The PDK used here is ASAP7 with modified .lib files: the timing, capacitance and power values were changed, while the .lef, .gds and wire RC files are unchanged. All results below are for the modified .lib, and differ from what the original PDK gives.

==> src/rtl/rv32_pkg.sv <==
// Shared types and constants for the RV32I execute stage: ALU op codes,
// forwarding/operand selects and the EX/MEM pipeline register layout.
package rv32_pkg;

   localparam int XLEN      = 32;
   localparam int REGADDR_W = 5;

   typedef enum logic [3:0] {
      ALU_ADD  = 4'b0000,
      ALU_SUB  = 4'b0001,
      ALU_AND  = 4'b0010,
      ALU_OR   = 4'b0011,
      ALU_XOR  = 4'b0100,
      ALU_SLL  = 4'b0101,
      ALU_SRL  = 4'b0110,
      ALU_SLT  = 4'b0111,
      ALU_SLTU = 4'b1000,
      ALU_SRA  = 4'b1001,
      ALU_LINK = 4'b1111
   } alu_op_e;

   typedef enum logic [1:0] {
      FWD_IDEX = 2'd0,
      FWD_EXM  = 2'd1,
      FWD_WB   = 2'd2,
      FWD_RSVD = 2'd3
   } fwd_sel_e;

   typedef enum logic [1:0] {
      A_RS1  = 2'd0,
      A_PC   = 2'd1,
      A_ZERO = 2'd2,
      A_RSVD = 2'd3
   } a_sel_e;

   typedef struct packed {
      logic                 valid;
      logic [XLEN-1:0]      result;
      logic [XLEN-1:0]      store;
      logic [REGADDR_W-1:0] rd;
      logic [2:0]           func3;
      logic                 reg_write;
      logic                 mem_read;
      logic                 mem_write;
   } exmem_t;

endpackage

==> src/rtl/rv32_alu.sv <==
// Combinational RV32I ALU. Shifts use b[4:0]; unlisted op codes yield zero.
module rv32_alu
   import rv32_pkg::*;
(
   input  logic [3:0]      op,
   input  logic [XLEN-1:0] a,
   input  logic [XLEN-1:0] b,
   input  logic [XLEN-1:0] pc,
   output logic [XLEN-1:0] result
);

   logic [4:0] shamt;
   assign shamt = b[4:0];

   always_comb begin
      result = '0;
      case (op)
         ALU_ADD:  result = a + b;
         ALU_SUB:  result = a - b;
         ALU_AND:  result = a & b;
         ALU_OR:   result = a | b;
         ALU_XOR:  result = a ^ b;
         ALU_SLL:  result = a << shamt;
         ALU_SRL:  result = a >> shamt;
         ALU_SLT:  result = {{(XLEN-1){1'b0}}, ($signed(a) < $signed(b))};
         ALU_SLTU: result = {{(XLEN-1){1'b0}}, (a < b)};
         ALU_SRA:  result = $unsigned($signed(a) >>> shamt);
         ALU_LINK: result = pc + XLEN'(4);
         default:  result = '0;
      endcase
   end

endmodule

==> src/rtl/ex_stage.sv <==
// RV32I execute stage: operand forwarding, operand selection, ALU and the
// EX/MEM pipeline register with stall/flush control.
module ex_stage
   import rv32_pkg::*;
(
   input  logic                 clk,
   input  logic                 rst,
   input  logic                 stall_i,
   input  logic                 flush_i,
   input  logic                 id_valid_i,
   input  logic [3:0]           alu_sel_i,
   input  logic [1:0]           a_sel_i,
   input  logic                 b_imm_i,
   input  logic [1:0]           fwd_a_i,
   input  logic [1:0]           fwd_b_i,
   input  logic [XLEN-1:0]      rs1_data_i,
   input  logic [XLEN-1:0]      rs2_data_i,
   input  logic [XLEN-1:0]      imm_i,
   input  logic [XLEN-1:0]      pc_i,
   input  logic [XLEN-1:0]      wb_data_i,
   input  logic [REGADDR_W-1:0] rd_i,
   input  logic [2:0]           func3_i,
   input  logic                 reg_write_i,
   input  logic                 mem_read_i,
   input  logic                 mem_write_i,
   output logic                 exm_valid_o,
   output logic [XLEN-1:0]      exm_result_o,
   output logic [XLEN-1:0]      exm_store_o,
   output logic [REGADDR_W-1:0] exm_rd_o,
   output logic [2:0]           exm_func3_o,
   output logic                 exm_reg_write_o,
   output logic                 exm_mem_read_o,
   output logic                 exm_mem_write_o
);

   exmem_t          exm_q;
   exmem_t          exm_d;
   logic [XLEN-1:0] rs1_fwd;
   logic [XLEN-1:0] rs2_fwd;
   logic [XLEN-1:0] op_a;
   logic [XLEN-1:0] op_b;
   logic [XLEN-1:0] alu_result;

   // Forward code 1 feeds back our own registered result (back-to-back use).
   always_comb begin
      rs1_fwd = rs1_data_i;
      case (fwd_a_i)
         FWD_EXM: rs1_fwd = exm_q.result;
         FWD_WB:  rs1_fwd = wb_data_i;
         default: rs1_fwd = rs1_data_i;
      endcase
   end

   always_comb begin
      rs2_fwd = rs2_data_i;
      case (fwd_b_i)
         FWD_EXM: rs2_fwd = exm_q.result;
         FWD_WB:  rs2_fwd = wb_data_i;
         default: rs2_fwd = rs2_data_i;
      endcase
   end

   always_comb begin
      op_a = '0;
      case (a_sel_i)
         A_RS1:   op_a = rs1_fwd;
         A_PC:    op_a = pc_i;
         default: op_a = '0;
      endcase
   end

   assign op_b = b_imm_i ? imm_i : rs2_fwd;

   rv32_alu u_alu (
      .op     (alu_sel_i),
      .a      (op_a),
      .b      (op_b),
      .pc     (pc_i),
      .result (alu_result)
   );

   always_comb begin
      exm_d           = '0;
      exm_d.valid     = id_valid_i;
      exm_d.result    = alu_result;
      exm_d.store     = rs2_fwd;
      exm_d.rd        = rd_i;
      exm_d.func3     = func3_i;
      exm_d.reg_write = reg_write_i & id_valid_i;
      exm_d.mem_read  = mem_read_i  & id_valid_i;
      exm_d.mem_write = mem_write_i & id_valid_i;
   end

   // Stall outranks flush: a held instruction must not be squashed while
   // downstream is not ready. Flush kills only valid/control, data is held.
   always_ff @(posedge clk or posedge rst) begin
      if (rst) begin
         exm_q <= '0;
      end else if (stall_i) begin
         exm_q <= exm_q;
      end else if (flush_i) begin
         exm_q.valid     <= 1'b0;
         exm_q.reg_write <= 1'b0;
         exm_q.mem_read  <= 1'b0;
         exm_q.mem_write <= 1'b0;
      end else begin
         exm_q <= exm_d;
      end
   end

   assign exm_valid_o     = exm_q.valid;
   assign exm_result_o    = exm_q.result;
   assign exm_store_o     = exm_q.store;
   assign exm_rd_o        = exm_q.rd;
   assign exm_func3_o     = exm_q.func3;
   assign exm_reg_write_o = exm_q.reg_write;
   assign exm_mem_read_o  = exm_q.mem_read;
   assign exm_mem_write_o = exm_q.mem_write;

endmodule

==> config.mk <==
export PLATFORM = asap7
export DESIGN_NAME = ex_stage
export DESIGN_NICKNAME = d
export VERILOG_FILES = /design/src/rtl/rv32_pkg.sv /design/src/rtl/rv32_alu.sv /design/src/rtl/ex_stage.sv
export SDC_FILE = /design/constraint.sdc
export NUM_CORES = 1
export LEC_CHECK = 0
export BC_NLDM_LIB_FILES = /design/modified/asap7sc7p5t_AO_RVT_FF_nldm_211120.lib /design/modified/asap7sc7p5t_INVBUF_RVT_FF_nldm_220122.lib /design/modified/asap7sc7p5t_OA_RVT_FF_nldm_211120.lib /design/modified/asap7sc7p5t_SIMPLE_RVT_FF_nldm_211120.lib /design/modified/asap7sc7p5t_SEQ_RVT_FF_nldm_220123.lib
export CAP_MARGIN = 20
export CORE_AREA = 3 3 23.9 24.1
export CORNER = BC
export CTS_CLUSTER_SIZE = 30
export DETAILED_ROUTE_END_ITERATION = 6
export DIE_AREA = 0 0 26.9 27.1
export DONT_BUFFER_PORTS = 1
export GPL_TIMING_DRIVEN = 0
export PLACE_DENSITY_LB_ADDON = 0.2
export SLEW_MARGIN = 30
export SYNTH_ARGS = -nofsm -noshare
export SYNTH_HDL_FRONTEND = slang
export SYNTH_SLANG_ARGS = --single-unit
==> constraint.sdc <==
# times in ps, capacitances in fF
create_clock -name clk -period 520 [get_ports clk]
set_clock_uncertainty 15 [all_clocks]
set_input_delay 52 -clock clk [delete_from_list [all_inputs] [get_ports clk]]
set_output_delay 52 -clock clk [all_outputs]
set_load 1 [all_outputs]
==> asap7_excerpts/config.mk <==
# Some lines of asap7/config.mk
# The design's config.mk overrides what is set with ?=.
export DONT_USE_CELLS          = *x1p*_ASAP7* *xp*_ASAP7*
export DONT_USE_CELLS          += SDF* ICG*
export MIN_ROUTING_LAYER       ?= M2
export MIN_CLK_ROUTING_LAYER   ?= M4
export MAX_ROUTING_LAYER       ?= M7
==> asap7_excerpts/tech.lef <==
# Some lines of asap7/lef/asap7_tech_1x_201209.lef
LAYER M2
  TYPE ROUTING ;
  DIRECTION HORIZONTAL ;
  WIDTH 0.018 ;
  PITCH 0.045 0.036 ;
END M2
LAYER M3
  TYPE ROUTING ;
  DIRECTION VERTICAL ;
  PITCH 0.036 ;
  WIDTH 0.018 ;
END M3
LAYER M4
  TYPE ROUTING ;
  DIRECTION HORIZONTAL ;
  PITCH 0.048 ;
  WIDTH 0.024 ;
END M4
LAYER M5
  TYPE ROUTING ;
  DIRECTION VERTICAL ;
  PITCH 0.048 ;
  WIDTH 0.024 ;
END M5
LAYER M6
  TYPE ROUTING ;
  DIRECTION HORIZONTAL ;
  PITCH 0.064 ;
  WIDTH 0.032 ;
END M6
LAYER M7
  TYPE ROUTING ;
  DIRECTION VERTICAL ;
  PITCH 0.064 ;
  WIDTH 0.032 ;
  TYPE ROUTING ;
  DIRECTION VERTICAL ;
END M7
# Some lines of asap7/lef/asap7sc7p5t_28_R_1x_220121a.lef
SITE asap7sc7p5t
  CLASS CORE ;
  SIZE 0.054 BY 0.270 ;
END asap7sc7p5t
==> asap7_excerpts/setRC.tcl <==
# Some lines of asap7/setRC.tcl
# Resistance in kohm and capacitance in fF, per um of wire. Final timing uses extracted values instead.
set_layer_rc -layer M2 -resistance 4.62311E-02 -capacitance 1.84542E-01
set_layer_rc -layer M3 -resistance 3.63251E-02 -capacitance 1.53955E-01
set_layer_rc -layer M4 -resistance 2.03083E-02 -capacitance 1.89434E-01
set_layer_rc -layer M5 -resistance 1.93005E-02 -capacitance 1.71593E-01
set_layer_rc -layer M6 -resistance 1.18619E-02 -capacitance 1.76146E-01
set_layer_rc -layer M7 -resistance 1.25311E-02 -capacitance 1.47030E-01
set_wire_rc -signal -resistance 3.23151E-02 -capacitance 1.73323E-01
set_wire_rc -clock -resistance 5.13971E-02 -capacitance 1.44549E-01
==> asap7_excerpts/modified/cells.lib <==
/* modified .lib (not the original values) */
/* Excerpt of the modified library that the flow read. Cells: for some kinds of gate, the type with
   the most total area after synthesis of run 1. Some cells of the worst setup path after layout of
   run 1 are included. Some of that path's arcs have their delay table, with only the index points
   near the path's slews and loads. Where several tables fit an arc's edges, the slowest sets its
   delay; tables that set no delay on this path are left out. Further tables are examples, with
   their first few index points only. Units and nominal conditions, the same in each file, are given
   once. Other cells, attributes and tables are omitted. */
/* /design/modified/asap7sc7p5t_AO_RVT_FF_nldm_211120.lib (modified) */
library (asap7sc7p5t_AO_RVT_FF_nldm_211120) {
  delay_model : table_lookup;
  capacitive_load_unit (1,ff);
  leakage_power_unit : "1pW";
  time_unit : "1ps";
  voltage_unit : "1V";
  nom_voltage : 0.77;
  lu_table_template (delay_template_7x7_x1) {
    variable_1 : input_net_transition;
    variable_2 : total_output_net_capacitance;
  }
  power_lut_template (power_template_7x7_x1) {
    variable_1 : input_transition_time;
    variable_2 : total_output_net_capacitance;
  }
  cell (AO21x1_ASAP7_75t_R) {
    area : 0.08748;
    leakage_power () {
      value : 75.4539;
    }
    pin (Y) {
      direction : output;
      function : "(A1 * A2) + (B)";
      max_capacitance : 46.08;
      internal_power () {
        related_pin : "B";
        when : "(!A1 * !A2)";
        rise_power (power_template_7x7_x1) {
          index_1 ("5, 10");
          index_2 ("0.72, 1.44");
          values ( \
            "0.0772291, 0.0808623", \
            "0.0735208, 0.0765105" \
          );
        }
      }
    }
    pin (A1) {
      direction : input;
      capacitance : 0.626208;
      rise_capacitance : 0.626208;
      fall_capacitance : 0.617713;
    }
    pin (A2) {
      direction : input;
      capacitance : 0.640515;
      rise_capacitance : 0.640515;
      fall_capacitance : 0.640341;
    }
    pin (B) {
      direction : input;
      capacitance : 0.640808;
      rise_capacitance : 0.633086;
      fall_capacitance : 0.640808;
    }
  }
  cell (AO221x1_ASAP7_75t_R) {
    area : 0.1458;
    pin (Y) {
      direction : output;
      function : "(A1 * A2) + (B1 * B2) + (C)";
      max_capacitance : 46.08;
      timing () {
        related_pin : "B1";
        timing_sense : positive_unate;
        timing_type : combinational;
        when : "(A1 * !A2 * B2 * !C)";
        cell_fall (delay_template_7x7_x1) {
          index_1 ("20, 40, 80");
          index_2 ("2.88, 5.76");
          values ( \
            "30.9506, 38.5569", \
            "35.8249, 43.5829", \
            "42.416, 50.2585" \
          );
        }
      }
    }
    pin (A1) {
      direction : input;
      capacitance : 0.529642;
      rise_capacitance : 0.522049;
      fall_capacitance : 0.529642;
    }
    pin (A2) {
      direction : input;
      capacitance : 0.495114;
      rise_capacitance : 0.492242;
      fall_capacitance : 0.495114;
    }
    pin (B1) {
      direction : input;
      capacitance : 0.576139;
      rise_capacitance : 0.576125;
      fall_capacitance : 0.576139;
    }
    pin (B2) {
      direction : input;
      capacitance : 0.542962;
      rise_capacitance : 0.542962;
      fall_capacitance : 0.537836;
    }
    pin (C) {
      direction : input;
      capacitance : 0.539756;
      rise_capacitance : 0.531955;
      fall_capacitance : 0.539756;
    }
  }
}
/* /design/modified/asap7sc7p5t_INVBUF_RVT_FF_nldm_220122.lib (modified) */
library (asap7sc7p5t_INVBUF_RVT_FF_nldm_211120) {
  lu_table_template (delay_template_7x7_x1) {
    variable_1 : input_net_transition;
    variable_2 : total_output_net_capacitance;
  }
  cell (BUFx2_ASAP7_75t_R) {
    area : 0.0729;
    leakage_power () {
      value : 112.202;
    }
    pin (Y) {
      direction : output;
      function : "A";
      max_capacitance : 92.16;
      timing () {
        related_pin : "A";
        timing_sense : positive_unate;
        timing_type : combinational;
        cell_rise (delay_template_7x7_x1) {
          index_1 ("10, 20, 40, 80");
          index_2 ("5.76, 11.52, 23.04, 46.08");
          values ( \
            "17.0441, 23.4062, 35.9117, 60.8305", \
            "19.2646, 25.6257, 38.1402, 63.0558", \
            "22.3784, 28.8002, 41.3201, 66.2318", \
            "26.4894, 32.8637, 45.4598, 70.3931" \
          );
        }
      }
    }
    pin (A) {
      direction : input;
      capacitance : 0.68091;
      rise_capacitance : 0.68091;
      fall_capacitance : 0.680513;
    }
  }
  cell (INVx1_ASAP7_75t_R) {
    area : 0.04374;
    leakage_power () {
      value : 45.6627;
    }
    pin (Y) {
      direction : output;
      function : "!A";
      max_capacitance : 46.08;
      timing () {
        related_pin : "A";
        timing_sense : negative_unate;
        timing_type : combinational;
        cell_rise (delay_template_7x7_x1) {
          index_1 ("20, 40");
          index_2 ("5.76, 11.52, 23.04");
          values ( \
            "15.6274, 25.5497, 45.3771", \
            "20.2017, 30.2813, 50.1879" \
          );
        }
      }
    }
    pin (A) {
      direction : input;
      capacitance : 0.861482;
      rise_capacitance : 0.861434;
      fall_capacitance : 0.861482;
    }
  }
}
/* /design/modified/asap7sc7p5t_OA_RVT_FF_nldm_211120.lib (modified) */
library (asap7sc7p5t_OA_RVT_FF_nldm_211120) {
  lu_table_template (delay_template_7x7_x1) {
    variable_1 : input_net_transition;
    variable_2 : total_output_net_capacitance;
  }
  cell (OA211x2_ASAP7_75t_R) {
    area : 0.11664;
    pin (Y) {
      direction : output;
      function : "(A1 * B * C) + (A2 * B * C)";
      max_capacitance : 92.16;
      timing () {
        related_pin : "A1";
        timing_sense : positive_unate;
        timing_type : combinational;
        cell_fall (delay_template_7x7_x1) {
          index_1 ("10, 20");
          index_2 ("1.44, 2.88, 5.76, 11.52");
          values ( \
            "25.0187, 28.0123, 32.872, 41.1313", \
            "27.3249, 30.3004, 35.1469, 43.3956" \
          );
        }
      }
    }
    pin (A1) {
      direction : input;
      capacitance : 0.730574;
      rise_capacitance : 0.724463;
      fall_capacitance : 0.730574;
    }
    pin (A2) {
      direction : input;
      capacitance : 0.770066;
      rise_capacitance : 0.76959;
      fall_capacitance : 0.770066;
    }
    pin (B) {
      direction : input;
      capacitance : 0.589973;
      rise_capacitance : 0.589973;
      fall_capacitance : 0.580893;
    }
    pin (C) {
      direction : input;
      capacitance : 0.603802;
      rise_capacitance : 0.603802;
      fall_capacitance : 0.592842;
    }
  }
  cell (OA21x2_ASAP7_75t_R) {
    area : 0.10206;
    leakage_power () {
      value : 81.6912;
    }
    pin (Y) {
      direction : output;
      function : "(A1 * B) + (A2 * B)";
      max_capacitance : 92.16;
    }
    pin (A1) {
      direction : input;
      capacitance : 0.834782;
      rise_capacitance : 0.823662;
      fall_capacitance : 0.834782;
    }
    pin (A2) {
      direction : input;
      capacitance : 0.875462;
      rise_capacitance : 0.875462;
      fall_capacitance : 0.875368;
    }
    pin (B) {
      direction : input;
      capacitance : 0.859033;
      rise_capacitance : 0.859033;
      fall_capacitance : 0.84949;
    }
  }
}
/* /design/modified/asap7sc7p5t_SIMPLE_RVT_FF_nldm_211120.lib (modified) */
library (asap7sc7p5t_SIMPLE_RVT_FF_nldm_250407) {
  lu_table_template (delay_template_7x7) {
    variable_1 : input_net_transition;
    variable_2 : total_output_net_capacitance;
  }
  power_lut_template (power_template_7x7) {
    variable_1 : input_transition_time;
    variable_2 : total_output_net_capacitance;
  }
  cell (AND2x2_ASAP7_75t_R) {
    area : 0.08748;
    cell_leakage_power : 115.151;
    leakage_power () {
      value : 115.151;
    }
    pin (Y) {
      direction : output;
      function : "(A * B)";
      max_capacitance : 92.16;
      timing () {
        related_pin : "B";
        timing_sense : positive_unate;
        timing_type : combinational;
        cell_fall (delay_template_7x7) {
          index_1 ("20, 40");
          index_2 ("1.44, 2.88, 5.76");
          values ( \
            "19.3327, 21.6276, 25.5836", \
            "24.287, 26.7271, 30.7829" \
          );
        }
      }
      internal_power () {
        related_pin : "B";
        rise_power (power_template_7x7) {
          index_1 ("5, 10, 20");
          index_2 ("1.44, 2.88, 5.76");
          values ( \
            "0.421556, 0.435633, 0.449183", \
            "0.415182, 0.427487, 0.442407", \
            "0.40716, 0.414771, 0.430753" \
          );
        }
      }
    }
    pin (A) {
      direction : input;
      capacitance : 0.610769;
      rise_capacitance : 0.610769;
      fall_capacitance : 0.598575;
    }
    pin (B) {
      direction : input;
      capacitance : 0.623172;
      rise_capacitance : 0.62223;
      fall_capacitance : 0.623172;
    }
  }
  cell (MAJx2_ASAP7_75t_R) {
    area : 0.13122;
    cell_leakage_power : 91.3443;
    leakage_power () {
      value : 91.3443;
    }
    pin (Y) {
      direction : output;
      function : "(A * B) + (A * C) + (B * C)";
      max_capacitance : 92.16;
      timing () {
        related_pin : "A";
        timing_sense : positive_unate;
        timing_type : combinational;
        when : "(B * !C)";
        cell_fall (delay_template_7x7) {
          index_1 ("20, 40");
          index_2 ("1.44, 2.88, 5.76");
          values ( \
            "17.2208, 19.0904, 22.2042", \
            "21.0319, 22.9652, 26.118" \
          );
        }
      }
    }
    pin (A) {
      direction : input;
      capacitance : 0.7393;
      rise_capacitance : 0.7393;
      fall_capacitance : 0.738957;
    }
    pin (B) {
      direction : input;
      capacitance : 1.40078;
      rise_capacitance : 1.38841;
      fall_capacitance : 1.40078;
    }
    pin (C) {
      direction : input;
      capacitance : 1.20631;
      rise_capacitance : 1.20345;
      fall_capacitance : 1.20631;
    }
  }
  cell (NAND2x1_ASAP7_75t_R) {
    area : 0.08748;
    cell_leakage_power : 50.3857;
    leakage_power () {
      value : 50.3857;
    }
    pin (Y) {
      direction : output;
      function : "(!A) + (!B)";
      max_capacitance : 46.08;
      timing () {
        related_pin : "A";
        timing_sense : negative_unate;
        timing_type : combinational;
        cell_rise (delay_template_7x7) {
          index_1 ("5, 10");
          index_2 ("0.72, 1.44, 2.88");
          values ( \
            "7.59984, 9.56206, 13.3763", \
            "9.2061, 11.18, 15.0203" \
          );
        }
      }
    }
    pin (A) {
      direction : input;
      capacitance : 1.48899;
      rise_capacitance : 1.48899;
      fall_capacitance : 1.44253;
    }
    pin (B) {
      direction : input;
      capacitance : 1.49116;
      rise_capacitance : 1.48894;
      fall_capacitance : 1.49116;
    }
  }
  cell (NOR2x1_ASAP7_75t_R) {
    area : 0.08748;
    cell_leakage_power : 52.2951;
    leakage_power () {
      value : 52.2951;
    }
    pin (Y) {
      direction : output;
      function : "(!A * !B)";
      max_capacitance : 46.08;
      timing () {
        related_pin : "A";
        timing_sense : negative_unate;
        timing_type : combinational;
        cell_rise (delay_template_7x7) {
          index_1 ("5, 10, 20");
          index_2 ("0.72, 1.44");
          values ( \
            "6.0407, 7.72253", \
            "7.12574, 8.86125", \
            "8.52362, 10.5928" \
          );
        }
      }
    }
    pin (A) {
      direction : input;
      capacitance : 1.37269;
      rise_capacitance : 1.32647;
      fall_capacitance : 1.37269;
    }
    pin (B) {
      direction : input;
      capacitance : 1.39128;
      rise_capacitance : 1.39128;
      fall_capacitance : 1.38881;
    }
  }
  cell (OR3x1_ASAP7_75t_R) {
    area : 0.08748;
    cell_leakage_power : 58.9734;
    leakage_power () {
      value : 58.9734;
    }
    pin (Y) {
      direction : output;
      function : "(A) + (B) + (C)";
      max_capacitance : 46.08;
    }
    pin (A) {
      direction : input;
      capacitance : 0.77136;
      rise_capacitance : 0.77136;
      fall_capacitance : 0.769911;
    }
    pin (B) {
      direction : input;
      capacitance : 0.723561;
      rise_capacitance : 0.709723;
      fall_capacitance : 0.723561;
    }
    pin (C) {
      direction : input;
      capacitance : 0.762596;
      rise_capacitance : 0.747132;
      fall_capacitance : 0.762596;
    }
  }
  cell (OR4x1_ASAP7_75t_R) {
    area : 0.10206;
    pin (Y) {
      direction : output;
      function : "(A) + (B) + (C) + (D)";
      max_capacitance : 46.08;
      timing () {
        related_pin : "A";
        timing_sense : positive_unate;
        timing_type : combinational;
        cell_fall (delay_template_7x7) {
          index_1 ("5, 10");
          index_2 ("0.72, 1.44, 2.88");
          values ( \
            "19.0958, 21.6257, 25.7699", \
            "20.0192, 22.5526, 26.6874" \
          );
        }
      }
    }
    pin (A) {
      direction : input;
      capacitance : 0.775177;
      rise_capacitance : 0.775177;
      fall_capacitance : 0.773348;
    }
    pin (B) {
      direction : input;
      capacitance : 0.724101;
      rise_capacitance : 0.71053;
      fall_capacitance : 0.724101;
    }
    pin (C) {
      direction : input;
      capacitance : 0.722554;
      rise_capacitance : 0.707606;
      fall_capacitance : 0.722554;
    }
    pin (D) {
      direction : input;
      capacitance : 0.743923;
      rise_capacitance : 0.727671;
      fall_capacitance : 0.743923;
    }
  }
  cell (TIEHIx1_ASAP7_75t_R) {
    area : 0.04374;
    cell_leakage_power : 0.847549;
    leakage_power () {
      value : 0.847549;
    }
    pin (H) {
      direction : output;
      function : "1";
    }
  }
  cell (XNOR2x2_ASAP7_75t_R) {
    area : 0.16038;
    cell_leakage_power : 183.694;
    leakage_power () {
      value : 183.694;
    }
    pin (Y) {
      direction : output;
      function : "(A * B) + (!A * !B)";
      max_capacitance : 92.16;
      timing () {
        related_pin : "A";
        timing_sense : non_unate;
        timing_type : combinational;
        cell_rise (delay_template_7x7) {
          index_1 ("5, 10");
          index_2 ("1.44, 2.88, 5.76");
          values ( \
            "13.6853, 15.1818, 17.8685", \
            "14.4479, 15.9479, 18.6319" \
          );
        }
      }
    }
    pin (A) {
      direction : input;
      capacitance : 1.28787;
      rise_capacitance : 1.28024;
      fall_capacitance : 1.28787;
    }
    pin (B) {
      direction : input;
      capacitance : 1.20706;
      rise_capacitance : 1.20706;
      fall_capacitance : 1.09268;
    }
  }
}
/* /design/modified/asap7sc7p5t_SEQ_RVT_FF_nldm_220123.lib (modified) */
library (asap7sc7p5t_SEQ_RVT_FF_nldm_220123) {
  lu_table_template (delay_template_7x7) {
    variable_1 : input_net_transition;
    variable_2 : total_output_net_capacitance;
  }
  power_lut_template (passive_power_template_7x1) {
    variable_1 : input_transition_time;
  }
  cell (DFFASRHQNx1_ASAP7_75t_R) {
    area : 0.37908;
    leakage_power () {
      value : 127.75;
    }
    pin (QN) {
      direction : output;
      function : "IQN";
      max_capacitance : 46.08;
      timing () {
        related_pin : "CLK";
        timing_sense : non_unate;
        timing_type : rising_edge;
        cell_rise (delay_template_7x7) {
          index_1 ("5, 10");
          index_2 ("0.72, 1.44, 2.88");
          values ( \
            "25.4913, 27.9283, 31.9507", \
            "26.5367, 28.9807, 33.005" \
          );
        }
      }
    }
    pin (CLK) {
      direction : input;
      capacitance : 0.654098;
      rise_capacitance : 0.654098;
      fall_capacitance : 0.653845;
      internal_power () {
        when : "(!D * !RESETN * !SETN * !QN)";
        rise_power (passive_power_template_7x1) {
          index_1 ("5, 10");
          values ( \
            "0.297705, 0.293397" \
          );
        }
      }
    }
    pin (D) {
      direction : input;
      capacitance : 0.810458;
      rise_capacitance : 0.810458;
      fall_capacitance : 0.806664;
    }
    pin (RESETN) {
      direction : input;
      capacitance : 1.04378;
      rise_capacitance : 1.04378;
      fall_capacitance : 1.04039;
    }
    pin (SETN) {
      direction : input;
      capacitance : 1.5138;
      rise_capacitance : 1.51074;
      fall_capacitance : 1.5138;
    }
    ff (IQN,IQNN) {
      clear : "!SETN";
      clocked_on : "CLK";
      next_state : "!D";
      preset : "!RESETN";
    }
  }
}
Results with the modified .lib:
# Word level (Yosys, flattened, before mapping)
# Cells that the tools add are included.
# Widths: inputs -> output; s select.
# totals
regBits	76
in_bits	187
wordCells	49
# classes
n_addsub	3
magnitude_cmp	2
eq_ne	15
shift	3
mux	7
n_bitwise	8
n_reduce_logical	3
# op_table
op	count
$pmux 32 s11	1
$pmux 32 s2	3
$lt 32x32->1	2
$add 32x3->32 const B	1
$add 32x32->32	1
$and 32x32->32	1
$mux 32	1
$or 32x32->32	1
$shl 32x5->32	1
$shr 32x5->32	1
$sshr 32x5->32	1
$sub 32x32->32	1
$xor 32x32->32	1
$eq 4x3->1 const B	4
$eq 4x4->1 const B	3
$eq 4x2->1 const B	2
$eq 2x1->1 const B	3
$eq 2x2->1 const B	2
$eq 4x1->1 const B	1
$logic_not 4->1	1
$and 1x1->1	3
$mux 3	1
$logic_not 2->1	1
$not 1->1	2
2 further kinds	2

# Logic depth before layout (Yosys ltp)
# Gate-level depths: netlist of run 1.
# logic_depth
word_depth	5
ltp_mapped	19

# Modules after synthesis
# From an unflattened synthesis of run 1, not the netlist that was laid out.
# unflattened
hier_cells	2337
hier_area_um2	251.986
# by_module_without_submodules
module	n_inst	cells_each	area_each_um2	seq_area_each_um2
rv32_alu	1	1587	160.701	0.000
ex_stage	1	750	91.285	28.810

# Worst setup path after synthesis of run 1
# No wires, ideal clock.
# synth_path
path_kind	input-to-reg
start	input port fwd_b_i[1]
end	register exm_q (netlist bit exm_result_o[30])
setup_ps	3.8
t_arrival_ps	432.7
t_required_ps	501.2
path_slack_ps	68.5
stages	19
n_path_buf	5
cell_sequence	BUFx4f INVx1 BUFx2 AOI211x1 AO221x1 INVx1 BUFx2 BUFx2 BUFx2 FAx1 MAJx2 MAJx2 OA211x2 OA211x2 OR4x1 OA211x2 AND4x1 OR4x1 OA22x2
# synth_via
elab_chain_len	5
# synth_lines
element	line	rtl
start: declaration	ex_stage.sv:15	input logic [1:0] fwd_b_i,
$eq 2x2->1 or $eq 2x1->1 (tied branches)	ex_stage.sv:56	case (fwd_b_i)
$pmux 32 s2 (*)	ex_stage.sv:56	
$mux 32 (*)	ex_stage.sv:72	assign op_b = b_imm_i ? imm_i : rs2_fwd;
$sub 32x32->32, or another cell as far along	rv32_alu.sv:19	ALU_SUB: result = a - b;
$pmux 32 s11 (*)	rv32_alu.sv:17	case (op)
end signal: assignment	ex_stage.sv:100	exm_q <= exm_q;
end signal: assignment	ex_stage.sv:107	exm_q <= exm_d;
end: declaration	ex_stage.sv:36	exmem_t exm_q;
# Every way passes the cells marked *; elsewhere a longest branch is shown, timed or not.
# A chain may end at the register's enable or synchronous reset.

# Final worst setup path of run 1
# layout_path
start	input port b_imm_i
end	register exm_q (netlist bit exm_result_o[30])
# layout_via
elab_chain_len	3
# layout_lines
element	line	rtl
start: declaration	ex_stage.sv:13	input logic b_imm_i,
$mux 32 (*)	ex_stage.sv:72	
$sub 32x32->32, or another cell as far along	rv32_alu.sv:19	
$pmux 32 s11 (*)	rv32_alu.sv:17	
# Marked as above.

# The excerpt's cells in the synthesized netlist of run 1
# synth_cells_by_type
lib_cell	count	total_area_um2
DFFASRHQNx1	76	28.810
AO21x1	325	28.431
AND2x2	253	22.132
NAND2x1	162	14.172
OA21x2	138	14.084
OA211x2	119	13.880
AO221x1	95	13.851
BUFx2	185	13.486
XNOR2x2	75	12.028
OR3x1	92	8.048
INVx1	178	7.786
MAJx2	45	5.905
NOR2x1	61	5.336
OR4x1	20	2.041
TIEHIx1	1	0.044
types not in the excerpt (30)	529	68.264
all cells	2354	258.299

# Cell delays on the worst setup path of the routed design of run 1
# With extracted wires. A load is pins plus wire; the timer also models wire resistance, so a delay can differ from the table's value at that load.
# layout_launch
path_kind	input-to-reg
input_arrival_ps	52.0
# layout_arcs
lib_cell	pins	edges	input_wire_delay_ps	input_slew_ps	fanout	load_cap_fF	arc_delay_ps
BUFx3	A->Y	rise->rise	0.1	0.3	8	8.40	13.0
INVx1	A->Y	rise->fall	2.6	19.2	5	5.95	13.7
AND2x2	B->Y	fall->fall	0.4	22.5	3	2.82	21.9
BUFx2	A->Y	fall->fall	0.6	11.6	10	9.46	20.4
AO221x1	B1->Y	fall->fall	1.9	24.3	2	3.88	34.1
INVx1	A->Y	fall->rise	1.3	26.8	10	9.03	21.8
BUFx2	A->Y	rise->rise	2.2	40.6	10	11.06	26.6
BUFx2	A->Y	rise->rise	1.4	32.5	10	15.33	28.9
BUFx2	A->Y	rise->rise	0.9	43.9	10	12.53	28.8
FAx1	CI->CON	rise->fall	2.2	36.4	2	1.77	17.8
MAJx2	A->Y	fall->fall	0.1	23.2	1	1.27	17.6
MAJx2	C->Y	fall->fall	0.1	6.7	4	4.19	17.8
OA211x2	A1->Y	fall->fall	0.6	12.7	1	1.39	25.5
OA211x2	A1->Y	fall->fall	0.2	11.8	4	5.76	32.5
OR4x1	B->Y	fall->fall	1.7	24.9	1	0.91	25.1
OA211x2	B->Y	fall->fall	0.1	9.6	3	4.14	33.8
AND4x1	C->Y	fall->fall	0.9	20.4	1	0.84	17.0
OR4x1	A->Y	fall->fall	0.1	8.2	1	2.01	23.7
OA22x2	B1->Y	fall->fall	0.5	15.2	1	1.07	22.0
# layout_capture
t_arrival_ps	511.9
t_required_ps	546.3
path_slack_ps	34.4

Results with the modified .lib:
==> flow_metrics.tcl, run 1 <==
set metrics [dict create \
    mappedNetlistArea_um2 258.3 \
    first_iter_violations 831 \
    num_antenna_cells 0 \
    overflow 0 \
    synth_xor_area_share_pct 6.520 \
    endpoint_kind "flip-flop" \
    n_fill_cell 2512 \
    slowest_delay_ps 34 \
    rows 77 \
    rsz0062_at_grt "false" \
    worst_path_max_delay_cell "AO221x1" \
    drc_errors 0 \
    slew_viol_final 0 \
    die_y_um 27.10 \
    cts_tree "built" \
    place_congestion 0.7511 \
    grtUsagem4_pct 10.16 \
    cts_setup_buffers 0 \
    finalCriticalPeriod_ps 485.6 \
    crit_buf_inv 7 \
    p_per_area_nw_per_um2 5374 \
    start_util_pct 59.61 \
    clk_pin_slew_worst_paths_ps 22 \
    worstPathArrival_ps 512 \
    final-setup-viol-count 0 \
    timing.setup.tns_ps 0 \
    final_common_cell "AO21x1" \
    path_class "input pin to flip-flop" \
    ctsHoldBuffers 1 \
    p_leak_nw 163.5 \
    drv_cap 0 \
    synth-async-reset-ratio_pct 100.0 \
    dr.pass1.iters 4 \
    wire_per_inst_um 4.132 \
    gr-usage-m2_pct 32.79 \
    start_kind "input pin" \
    hold_viol 0 \
    syn_to_final_growth_pct 3.912 \
    ant_nets 0 \
    routed_via_density 10.36 \
    final.period_utilization_pct 93.38 \
    grt_pass1_vias 21944 \
    outcome "finished clean" \
    worstPathRequired_ps 546 \
    netlist_instances 2354 \
    grt_use_total_pct 16.53 \
    synthAdderAreaFrac_pct 2.444 \
    ys_ff_latch 76 \
    tightest_slew_ps 153.1 \
    synth_comb_area_leader "compound AO/OA/AOI/OAI gates" \
    post-place-ws_ps 2.546 \
    crit_top_cell "BUFx2" \
    hp-class "input pin to flip-flop" \
    io_pins 263 \
    avgSynthCellArea_um2 0.1097 \
    coreArea_um2 433.3 \
    yosys.area_share.simple_pct 27.84 \
    fmax_mhz 2059 \
    place_hpwl_um 9064 \
    grt_max_degree 30 \
    path_cells "BUFx3, INVx1, AND2x2, BUFx2, AO221x1, INVx1, BUFx2, BUFx2, BUFx2, FAx1, MAJx2, MAJx2, OA211x2, OA211x2, OR4x1, OA211x2, AND4x1, OR4x1, OA22x2" \
    ir_drop_mv 1.904 \
    cts.sinks 76 \
    numPortBuffers 0 \
    clockRootBuffer "BUFx4" \
    grt_busiest_layer "M2" \
    worst-path-max-fanout 10 \
    ctsHtreeMaxLevel 3 \
    cts_buffer_depth 2 \
    cp_top_family "buffers and inverters" \
    die_x_um 26.90 \
    synth-compound-area-share_pct 42.93 \
    final_cell_mix "AO21x1, AND2x2, BUFx2, INVx1, NAND2x1" \
    wirelength_um 10750 \
    grt_use_m3_pct 30.88 \
    numCtsBuffers 9 \
    drive_gt1_share_pct 41.07 \
    dieArea_um2 729.0 \
    yosysUniqueCellTypes 45 \
    yosys_most_used_dff "DFFASRHQNx1" \
    final_net_count 2632 \
    fin_ws_ps 34.44 \
    ctsResizeCount 0 \
    final_util_pct 61.94 \
    yosysWarnings 1 \
    grt_pass1_wl_um 14650 \
    yosysSeqAreaShare_pct 11.15 \
    max_slew_margin_pct 52.15 \
    vias 26955 \
    worstSkewPairLatency_ps 46 \
]
[synth_stat cells (17+ instances only)]
| library cell | instances | area [um^2] |
|---|---|---|
| AO32x1 | 18 | 2.100 |
| OAI21x1 | 33 | 3.849 |
| AND2x2 | 253 | 22.13 |
| AND4x1 | 30 | 3.062 |
| AO22x1 | 17 | 2.231 |
| OA21x2 | 138 | 14.08 |
| BUFx2 | 185 | 13.49 |
| XNOR2x2 | 75 | 12.03 |
| OR2x2 | 59 | 5.161 |
| INVx1 | 178 | 7.786 |
| XOR2x2 | 30 | 4.811 |
| MAJx2 | 45 | 5.905 |
| DFFASRHQNx1 | 76 | 28.81 |
| NAND2x1 | 162 | 14.17 |
| OR3x1 | 92 | 8.048 |
| OR4x1 | 20 | 2.041 |
| OA211x2 | 119 | 13.88 |
| AO222x2 | 21 | 3.674 |
| AO21x1 | 325 | 28.43 |
| NOR2x1 | 61 | 5.336 |
| AOI21x1 | 39 | 4.549 |
| AO221x1 | 95 | 13.85 |
| AOI211x1 | 44 | 7.698 |
| AND3x1 | 109 | 9.535 |
| AOI221x1 | 32 | 6.532 |
[layer usage]
layer	part of all wire, %	wire, um
M7	0.028	3
M6	1.2	126
M5	7.5	801
M4	22	2417
M3	43	4619
M2	26	2778
[kinds of logic (layout without fill, tap and decap cells)]
group,after synthesis,count (layout)
fa+ha+maj,47,47
xor+xnor,105,105
simple gates,803,803
buf+inv,384,402
other cells,1,76
compound gates,938,938
flops,76,76
[registers in the layout, indices dropped and copies added (netlist names)]
signal,count
exm_func3_o,3
exm_mem_read_o,1
exm_mem_write_o,1
exm_rd_o,5
exm_reg_write_o,1
exm_result_o,32
exm_store_o,32
exm_valid_o,1
[where the power goes]
part	internal [mW]	leakage (nW)	switching (mW)
sequential	0.206	5.98	0.0305
combinational	0.371	156	0.690
clock	0.0328	1.36	0.112
total	0.610	164	0.833
[worst paths after layout]
| path | cells after the start | slack [ps] | from | endpoint |
|---|---|---|---|---|
| setup / recovery | 19 | 34 | b_imm_i | exm_result_o[30]$_DFFE_PP0P_ |
| hold / removal | 2 | 4 | id_valid_i | exm_valid_o$_DFFE_PP0N_ |
| setup reg to reg | 17 | 65 | exm_result_o[1]$_DFFE_PP0P_ | exm_result_o[30]$_DFFE_PP0P_ |
| hold reg to reg | 1 | 16 | exm_store_o[29]$_DFFE_PP0P_ | exm_store_o[29]$_DFFE_PP0P_ |
| max in group asynchronous | 4 | 397 | rst | exm_store_o[26]$_DFFE_PP0P_ |
| min in group asynchronous | 2 | 5 | rst | exm_store_o[6]$_DFFE_PP0P_ |
[stage by stage]
stage | hold WS (ps) | total power, mW | std cells | cell area (um^2)
after CTS | 3.634 | 1.412 | 2601 | 268.4
after detailed placement | 15.66 | 1.271 | 2585 | 266.7
after global routing | 3.013 | 1.465 | 2601 | 268.4
after global placement | 15.44 | 1.262 | 2583 | 266.1
final | 3.959 | 1.442 | 2601 | 268.4
after floorplan | 14.57 | 1.114 | 2429 | 261.6
[area by class of cell]
type                            count  area (um^2)  area share [%]
Sequential cell                    76        28.81           10.73
Tie cell                           76        3.324           1.239
Multi-Input combinational cell   1893        206.0           76.73
Timing Repair Buffer                3       0.7144          0.2662
Inverter                          179        7.859           2.928
Tap cell                          154        4.491           1.673
Clock inverter                      6       0.6853          0.2553
Buffer                            205        15.64           5.829
Clock buffer                        9       0.9185          0.3422
Note: power is estimated with default switching activity, not from simulation.
==> run 2: changes to the inputs <==
- ABC_AREA: unset -> 1
- CORE_AREA: 3 3 23.9 24.1 -> 3 3 25.2 25.4
- DIE_AREA: 0 0 26.9 27.1 -> 0 0 28.2 28.4
- SLEW_MARGIN: 30 -> unset
Results with the modified .lib:
==> run 2 against run 1 <==
Synthesized area grew 13%. Setup slack gained 45 ps. Clock power grew 5%. Hold slack lost 2.2 ps. Cell count grew 18%. First-iteration DRC count shrank 32%. Die area grew 9.9%. Largest power group unchanged. Largest cell class unchanged.
==> flow_metrics.tcl, run 2 <==
set metrics [dict create \
    worstPathRequired_ps 529 \
    wirelength_um 11300 \
    cts_buffer_depth 2 \
    final.period_utilization_pct 84.74 \
    drive_gt1_share_pct 15.28 \
    r2r_start "exm_result_o[1]$_DFFE_PP0P_" \
    worst-path-max-fanout 10 \
    drc_errors 0 \
    timing.setup.tns_ps 0 \
    rows 82 \
    final_common_cell "NOR2x1" \
    hold_viol 0 \
    num_antenna_cells 0 \
    top_layer "M6" \
    routed_via_density 8.707 \
    finalCriticalPeriod_ps 440.7 \
    p_per_area_nw_per_um2 5389 \
    ctsResizeCount 0 \
    cts.sinks 76 \
    path_cells "INVx1, BUFx2, BUFx2, NOR2x1, AOI21x1, BUFx6f, BUFx12f, BUFx6f, FAx1, INVx1, NAND2x1, AOI21x1, NAND2x1, AOI21x1, NOR2x1, XOR2x2, NAND2x1, NAND2x1, NOR2x1, AOI21x1" \
    outcome "finished clean" \
    slowest_delay_ps 38 \
    yosys_most_used_dff "DFFASRHQNx1" \
    die_x_um 28.20 \
    regToRegSetupSlack_ps 110 \
    ctsHtreeMaxLevel 3 \
    clk_pin_slew_worst_paths_ps 11 \
    worstSkewPairLatency_ps 36 \
    grt_pass1_vias 22797 \
    final_net_count 3092 \
    grt_max_degree 49 \
    overflow 0 \
    vias 26730 \
    wl_m2_um 3106 \
    dr.pass1.iters 4 \
    ant_nets 0 \
    r2r_end "exm_result_o[10]$_DFFE_PP0P_" \
    synth-async-reset-ratio_pct 100.0 \
    syn_to_final_growth_pct 3.531 \
    cts_setup_buffers 0 \
    dieArea_um2 800.9 \
    worst_path_max_delay_cell "AOI21x1" \
    yosysSeqAreaShare_pct 9.870 \
    yosysUniqueCellTypes 45 \
    worstHoldEndpoint "exm_mem_read_o$_DFFE_PP0N_" \
    hp-start "mem_read_i" \
    netlist_instances 2816 \
    total_power_mw 1.628 \
    ir_drop_mv 2.390 \
    place_hpwl_um 9802 \
    endpoint_kind "flip-flop" \
    die_y_um 28.40 \
    worstPathArrival_ps 450 \
    place_congestion 0.7753 \
    coreArea_um2 490.2 \
    ys_ff_latch 76 \
    wl_m4_um 1998 \
    yosysWarnings 1 \
    final-setup-viol-count 0 \
    rsz0062_at_grt "false" \
    clockRootBuffer "BUFx8" \
    mappedNetlistArea_um2 291.9 \
    start_kind "input pin" \
    max_slew_margin_pct 69.69 \
    r2r_cells 18 \
    synth.most_common_cell "NOR2x1" \
    worstHoldPathCells 2 \
    start_util_pct 59.55 \
    drv_cap 0 \
    ctsHoldBuffers 0 \
    hp-class "input pin to flip-flop" \
    numCtsBuffers 9 \
    numPortBuffers 0 \
    first_iter_violations 567 \
    synth.top_cell.area_share_pct 19.39 \
    slew_viol_final 0 \
    grt_pass1_wl_um 15310 \
    path_class "input pin to flip-flop" \
    synth_top_cell_by_area "NOR2x1" \
    m3_length_um 5037 \
    io_pins 263 \
    grt_use_total_pct 16.14 \
    synth.area.top_cells "NOR2x1, AOI21x1, DFFASRHQNx1" \
    final_cell_mix "NOR2x1, AOI21x1, INVx1, NAND2x1, OAI21x1" \
    fmax_mhz 2269 \
    avgSynthCellArea_um2 0.1037 \
    cts_tree "built" \
    p_leak_nw 175.4 \
    tightest_slew_ps 97.01 \
    synth_commonest_cells "NOR2x1, AOI21x1, INVx1, NAND2x1, OAI21x1" \
    wire_per_inst_um 3.680 \
]
[run 2: report_power, final]
part | internal (mW) | switching [mW] | total, mW
logic | 0.312 | 0.927 | 1.24
registers | 0.201 | 0.0368 | 0.238
clock network | 0.0582 | 0.0929 | 0.151
total | 0.571 | 1.06 | 1.63
[run 2: how the worst max path moves through the flow]
stage,slack (ps),cells past startpoint,endpoint,startpoint
after floorplan,126,22,exm_result_o[28]$_DFFE_PP0P_,fwd_b_i[0]
after global placement,68,22,exm_result_o[10]$_DFFE_PP0P_,fwd_b_i[0]
after detailed placement,64,20,exm_result_o[10]$_DFFE_PP0P_,b_imm_i
after CTS,100,20,exm_result_o[10]$_DFFE_PP0P_,b_imm_i
after global routing,78,20,exm_result_o[10]$_DFFE_PP0P_,b_imm_i
final,79,20,exm_result_o[10]$_DFFE_PP0P_,b_imm_i
[run 2: metrics by stage]
| step | area [um^2] | worst slack, ps | utilization [%] | cells | hold slack [ps] |
|---|---|---|---|---|---|
| global placement | 300.0 | 67.84 | 61.19 | 3055 | 21.68 |
| global route | 302.2 | 78.22 | 61.65 | 3070 | 0.6541 |
| finish | 302.2 | 79.35 | 61.65 | 3070 | 1.751 |
| CTS | 302.2 | 99.87 | 61.65 | 3070 | 0.08957 |
| detailed placement | 300.3 | 64.41 | 61.26 | 3056 | 22.55 |
| floorplan | 295.2 | 125.7 | - | 2891 | 19.37 |
[run 2: final cells by class]
cell class,instances,area (um^2)
sequential,76,28.81
buffer,123,11.04
tie,76,3.324
clock buffer,11,1.720
tap,164,4.782
timing repair buffer,1,0.3208
inverter,418,18.59
fill,2827,188.0
clock inverter,3,0.1895
multi-input combinational,2198,233.4
[run 2: critical path, delay by kind of cell]
family                   cells  cell delay [ps]
XOR/XNOR                     1               18
AO/OA/AOI/OAI                4              102
buffers and inverters        7              139
adder cells (fa/ha/maj)      1               18
AND/OR/NAND/NOR              7               84
[run 2: logic make-up (layout without fill, tap and decap cells)]
group / after synthesis / count (layout) / share of synthesized area (%)
AO/OA/AOI/OAI: 824 / 824 / 32.41
XOR/XNOR: 100 / 100 / 5.495
adder cells (fa/ha/maj): 19 / 19 / 0.9041
buffers and inverters: 541 / 556 / 10.14
flip-flops: 76 / 76 / 9.870
other: 1 / 76 / 0.01499
AND/OR/NAND/NOR: 1255 / 1255 / 41.16
[run 2: routing by layer]
metal / vias up / GRT usage [%]
M1: 9217 / -
M2: 14022 / 31.36
M3: 2906 / 31.27
M4: 557 / 7.450
M5: 28 / 9.229
M6: 0 / 0
M7: - / 0
==> run 3: changes to the inputs <==
- ABC_AREA: 1 -> 0
- CORE_AREA: 3 3 25.2 25.4 -> 3 3 23.9 24.1
- DIE_AREA: 0 0 28.2 28.4 -> 0 0 26.9 27.1
- clock period: 520 -> 430 ps (I/O delays scaled with it)
Results with the modified .lib:
==> run 3 against run 2 <==
Global-route usage increased by 0.36 points. Die area decreased by 9.0%. Hold slack got worse by 1.0 ps. Sequential share of layout area increased by 1.2 points. Non-clock buffer count increased by 89.
==> flow_metrics.tcl, run 3 (synthesized netlist as in run 1, its figures left out) <==
set metrics [dict create \
    numCtsBuffers 9 \
    wire_per_inst_um 4.119 \
    first_iter_violations 951 \
    drv_cap 0 \
    max_slew_margin_pct 52.67 \
    cts_tree "built" \
    worstPathArrival_ps 451 \
    worstPathRequired_ps 456 \
    cts_buffer_depth 2 \
    final-setup-viol-count 0 \
    ir_drop_mv 2.479 \
    n_fill_cell 2473 \
    worstSkewPairLatency_ps 47 \
    slowest_delay_ps 35 \
    placed_area_um2 266.5 \
    finalCriticalPeriod_ps 424.3 \
    final.period_utilization_pct 98.68 \
    clkPwrFrac_pct 10.7 \
    vias 26678 \
    fmax_mhz 2357 \
    hp-start "rd_i[0]" \
    wl_m2_um 2752 \
    path_cells "BUFx3, INVx1, AND2x2, BUFx2, AO221x2, INVx2, BUFx3, BUFx3, FAx1, MAJx2, MAJx2, OA211x2, OA211x2, OR4x1, OA211x2, AND4x1, OR4x1, OA22x2" \
    outcome "finished clean" \
    fin_area_um2 268.9 \
    hp-class "input pin to flip-flop" \
    die_x_um 26.90 \
    hold_viol 0 \
    die_y_um 27.10 \
    r2r_end "exm_result_o[27]$_DFFE_PP0P_" \
    coreArea_um2 433.3 \
    tightest_slew_ps 151.4 \
    sw_frac_of_total_pct 57.71 \
    clockRootBuffer "BUFx4" \
    dp_cells 2584 \
    cp_num_cells 18 \
    internal_power_mw 0.7435 \
    ant_nets 0 \
    worstHoldPathCells 2 \
    p_per_area_nw_per_um2 6539 \
    drc_errors 0 \
    num_antenna_cells 0 \
    worst-path-max-fanout 19 \
    place_hpwl_um 9032 \
    numPortBuffers 0 \
    endpoint_kind "flip-flop" \
    worstHoldEndpoint "exm_rd_o[0]$_DFFE_PP0P_" \
    routed_via_density 10.23 \
    rsz0062_at_grt "false" \
    rows 77 \
    final_net_count 2637 \
    switchingPower_mw 1.015 \
    r2r_start "exm_result_o[2]$_DFFE_PP0P_" \
    grt_max_degree 50 \
    grt_pass1_vias 21988 \
    drive_gt1_share_pct 41.34 \
    dieArea_um2 729.0 \
    r2r_cells 12 \
    wirelength_um 10740 \
    overflow 0 \
    p_seq_share_pct 16.3 \
    cts.sinks 76 \
    grt_pass1_wl_um 14590 \
    stdcell_count 2607 \
    crit_buf_inv 6 \
    io_pins 263 \
    syn_to_final_growth_pct 4.098 \
    dr.pass1.iters 5 \
    comb_power_share_pct 73.0 \
    slew_viol_final 0 \
    ctsHtreeMaxLevel 3 \
    place_congestion 0.7528 \
    path_class "input pin to flip-flop" \
    regToRegSetupSlack_ps 23 \
    m3_length_um 4544 \
    p_leak_nw 163.9 \
    cp_top_family "compound AO/OA/AOI/OAI gates" \
    wl_m4_um 2489 \
    worstSetupStartpoint "b_imm_i" \
    worst_path_max_delay_cell "AO221x2" \
    start_kind "input pin" \
    final_cell_mix "AO21x1, AND2x2, BUFx2, INVx1, NAND2x1" \
    clk_pin_slew_worst_paths_ps 22 \
    grt_use_total_pct 16.51 \
    final_common_cell "AO21x1" \
    start_util_pct 59.61 \
]
## run 3: cell types whose count changed in the layout (fill, tap and decap cells not counted), sizes merged, moves of 88 or more
cell / delta
AO21: +210
NAND2: -95
INV: -237
AND2: +188
OAI21: -150
BUF: +88
OA211: +115
AO221: +89
AOI21: -368
NOR2: -616
## run 3: routing by layer
metal / share of wire (%) / GRT usage (%)
M3: 42 / 30.25
M7: 0.093 / 0.09986
M6: 0.78 / 0.6079
M5: 8.0 / 7.338
M4: 23 / 11.45
M2: 26 / 31.98
## run 3: layout make-up
type	count	area [um^2]	area share (%)
clock buffer	10	1.035	0.3850
tap	154	4.491	1.670
tie	76	3.324	1.236
inverter	179	7.873	2.928
timing repair buffer	10	1.006	0.3741
clock inverter	6	0.7873	0.2928
buffer	203	15.57	5.791
multi-input combinational	1893	206.0	76.61
sequential	76	28.81	10.71
## run 3: how the worst max path moves through the flow
stage                                         to  slack (ps)
floorplan           exm_result_o[30]$_DFFE_PP0P_           2
global placement     exm_result_o[0]$_DFFE_PP0P_         -56
detailed placement   exm_result_o[0]$_DFFE_PP0P_         -57
CTS                  exm_result_o[0]$_DFFE_PP0P_           2
global route        exm_result_o[30]$_DFFE_PP0P_           4
finish              exm_result_o[30]$_DFFE_PP0P_           6
## run 3: power groups by stage
stage / clock network [mW] / logic (mW) / registers (mW)
final: 0.189 / 1.28 / 0.286
after global routing: 0.193 / 1.31 / 0.287
after CTS: 0.186 / 1.25 / 0.286
after detailed placement: 0 / 1.24 / 0.291
after global placement: 0 / 1.23 / 0.293
after floorplan: 0 / 1.06 / 0.283
## run 3: timing repair
action / in CTS / in global routing
resized for setup: 2 / 3
cloned: 0 / 0
hold buffers: 5 / 2
setup buffers: 2 / 0
hold endpoints to repair: 31 / 6
setup endpoints to repair: 3 / 3
## run 3: through the flow
step / power [mW] / util (%) / setup slack [ps] / hold WS (ps) / setup TNS (ps)
global route: 1.786 / 62.05 / 4.361 / 0.006196 / 0
floorplan: 1.347 / - / 1.823 / 14.57 / 0
detailed placement: 1.536 / 61.49 / -56.92 / 15.62 / -560.1
global placement: 1.527 / 61.41 / -55.54 / 15.41 / -553.2
CTS: 1.721 / 62.02 / 1.710 / 0.1037 / 0
finish: 1.758 / 62.05 / 5.668 / 0.7135 / 0
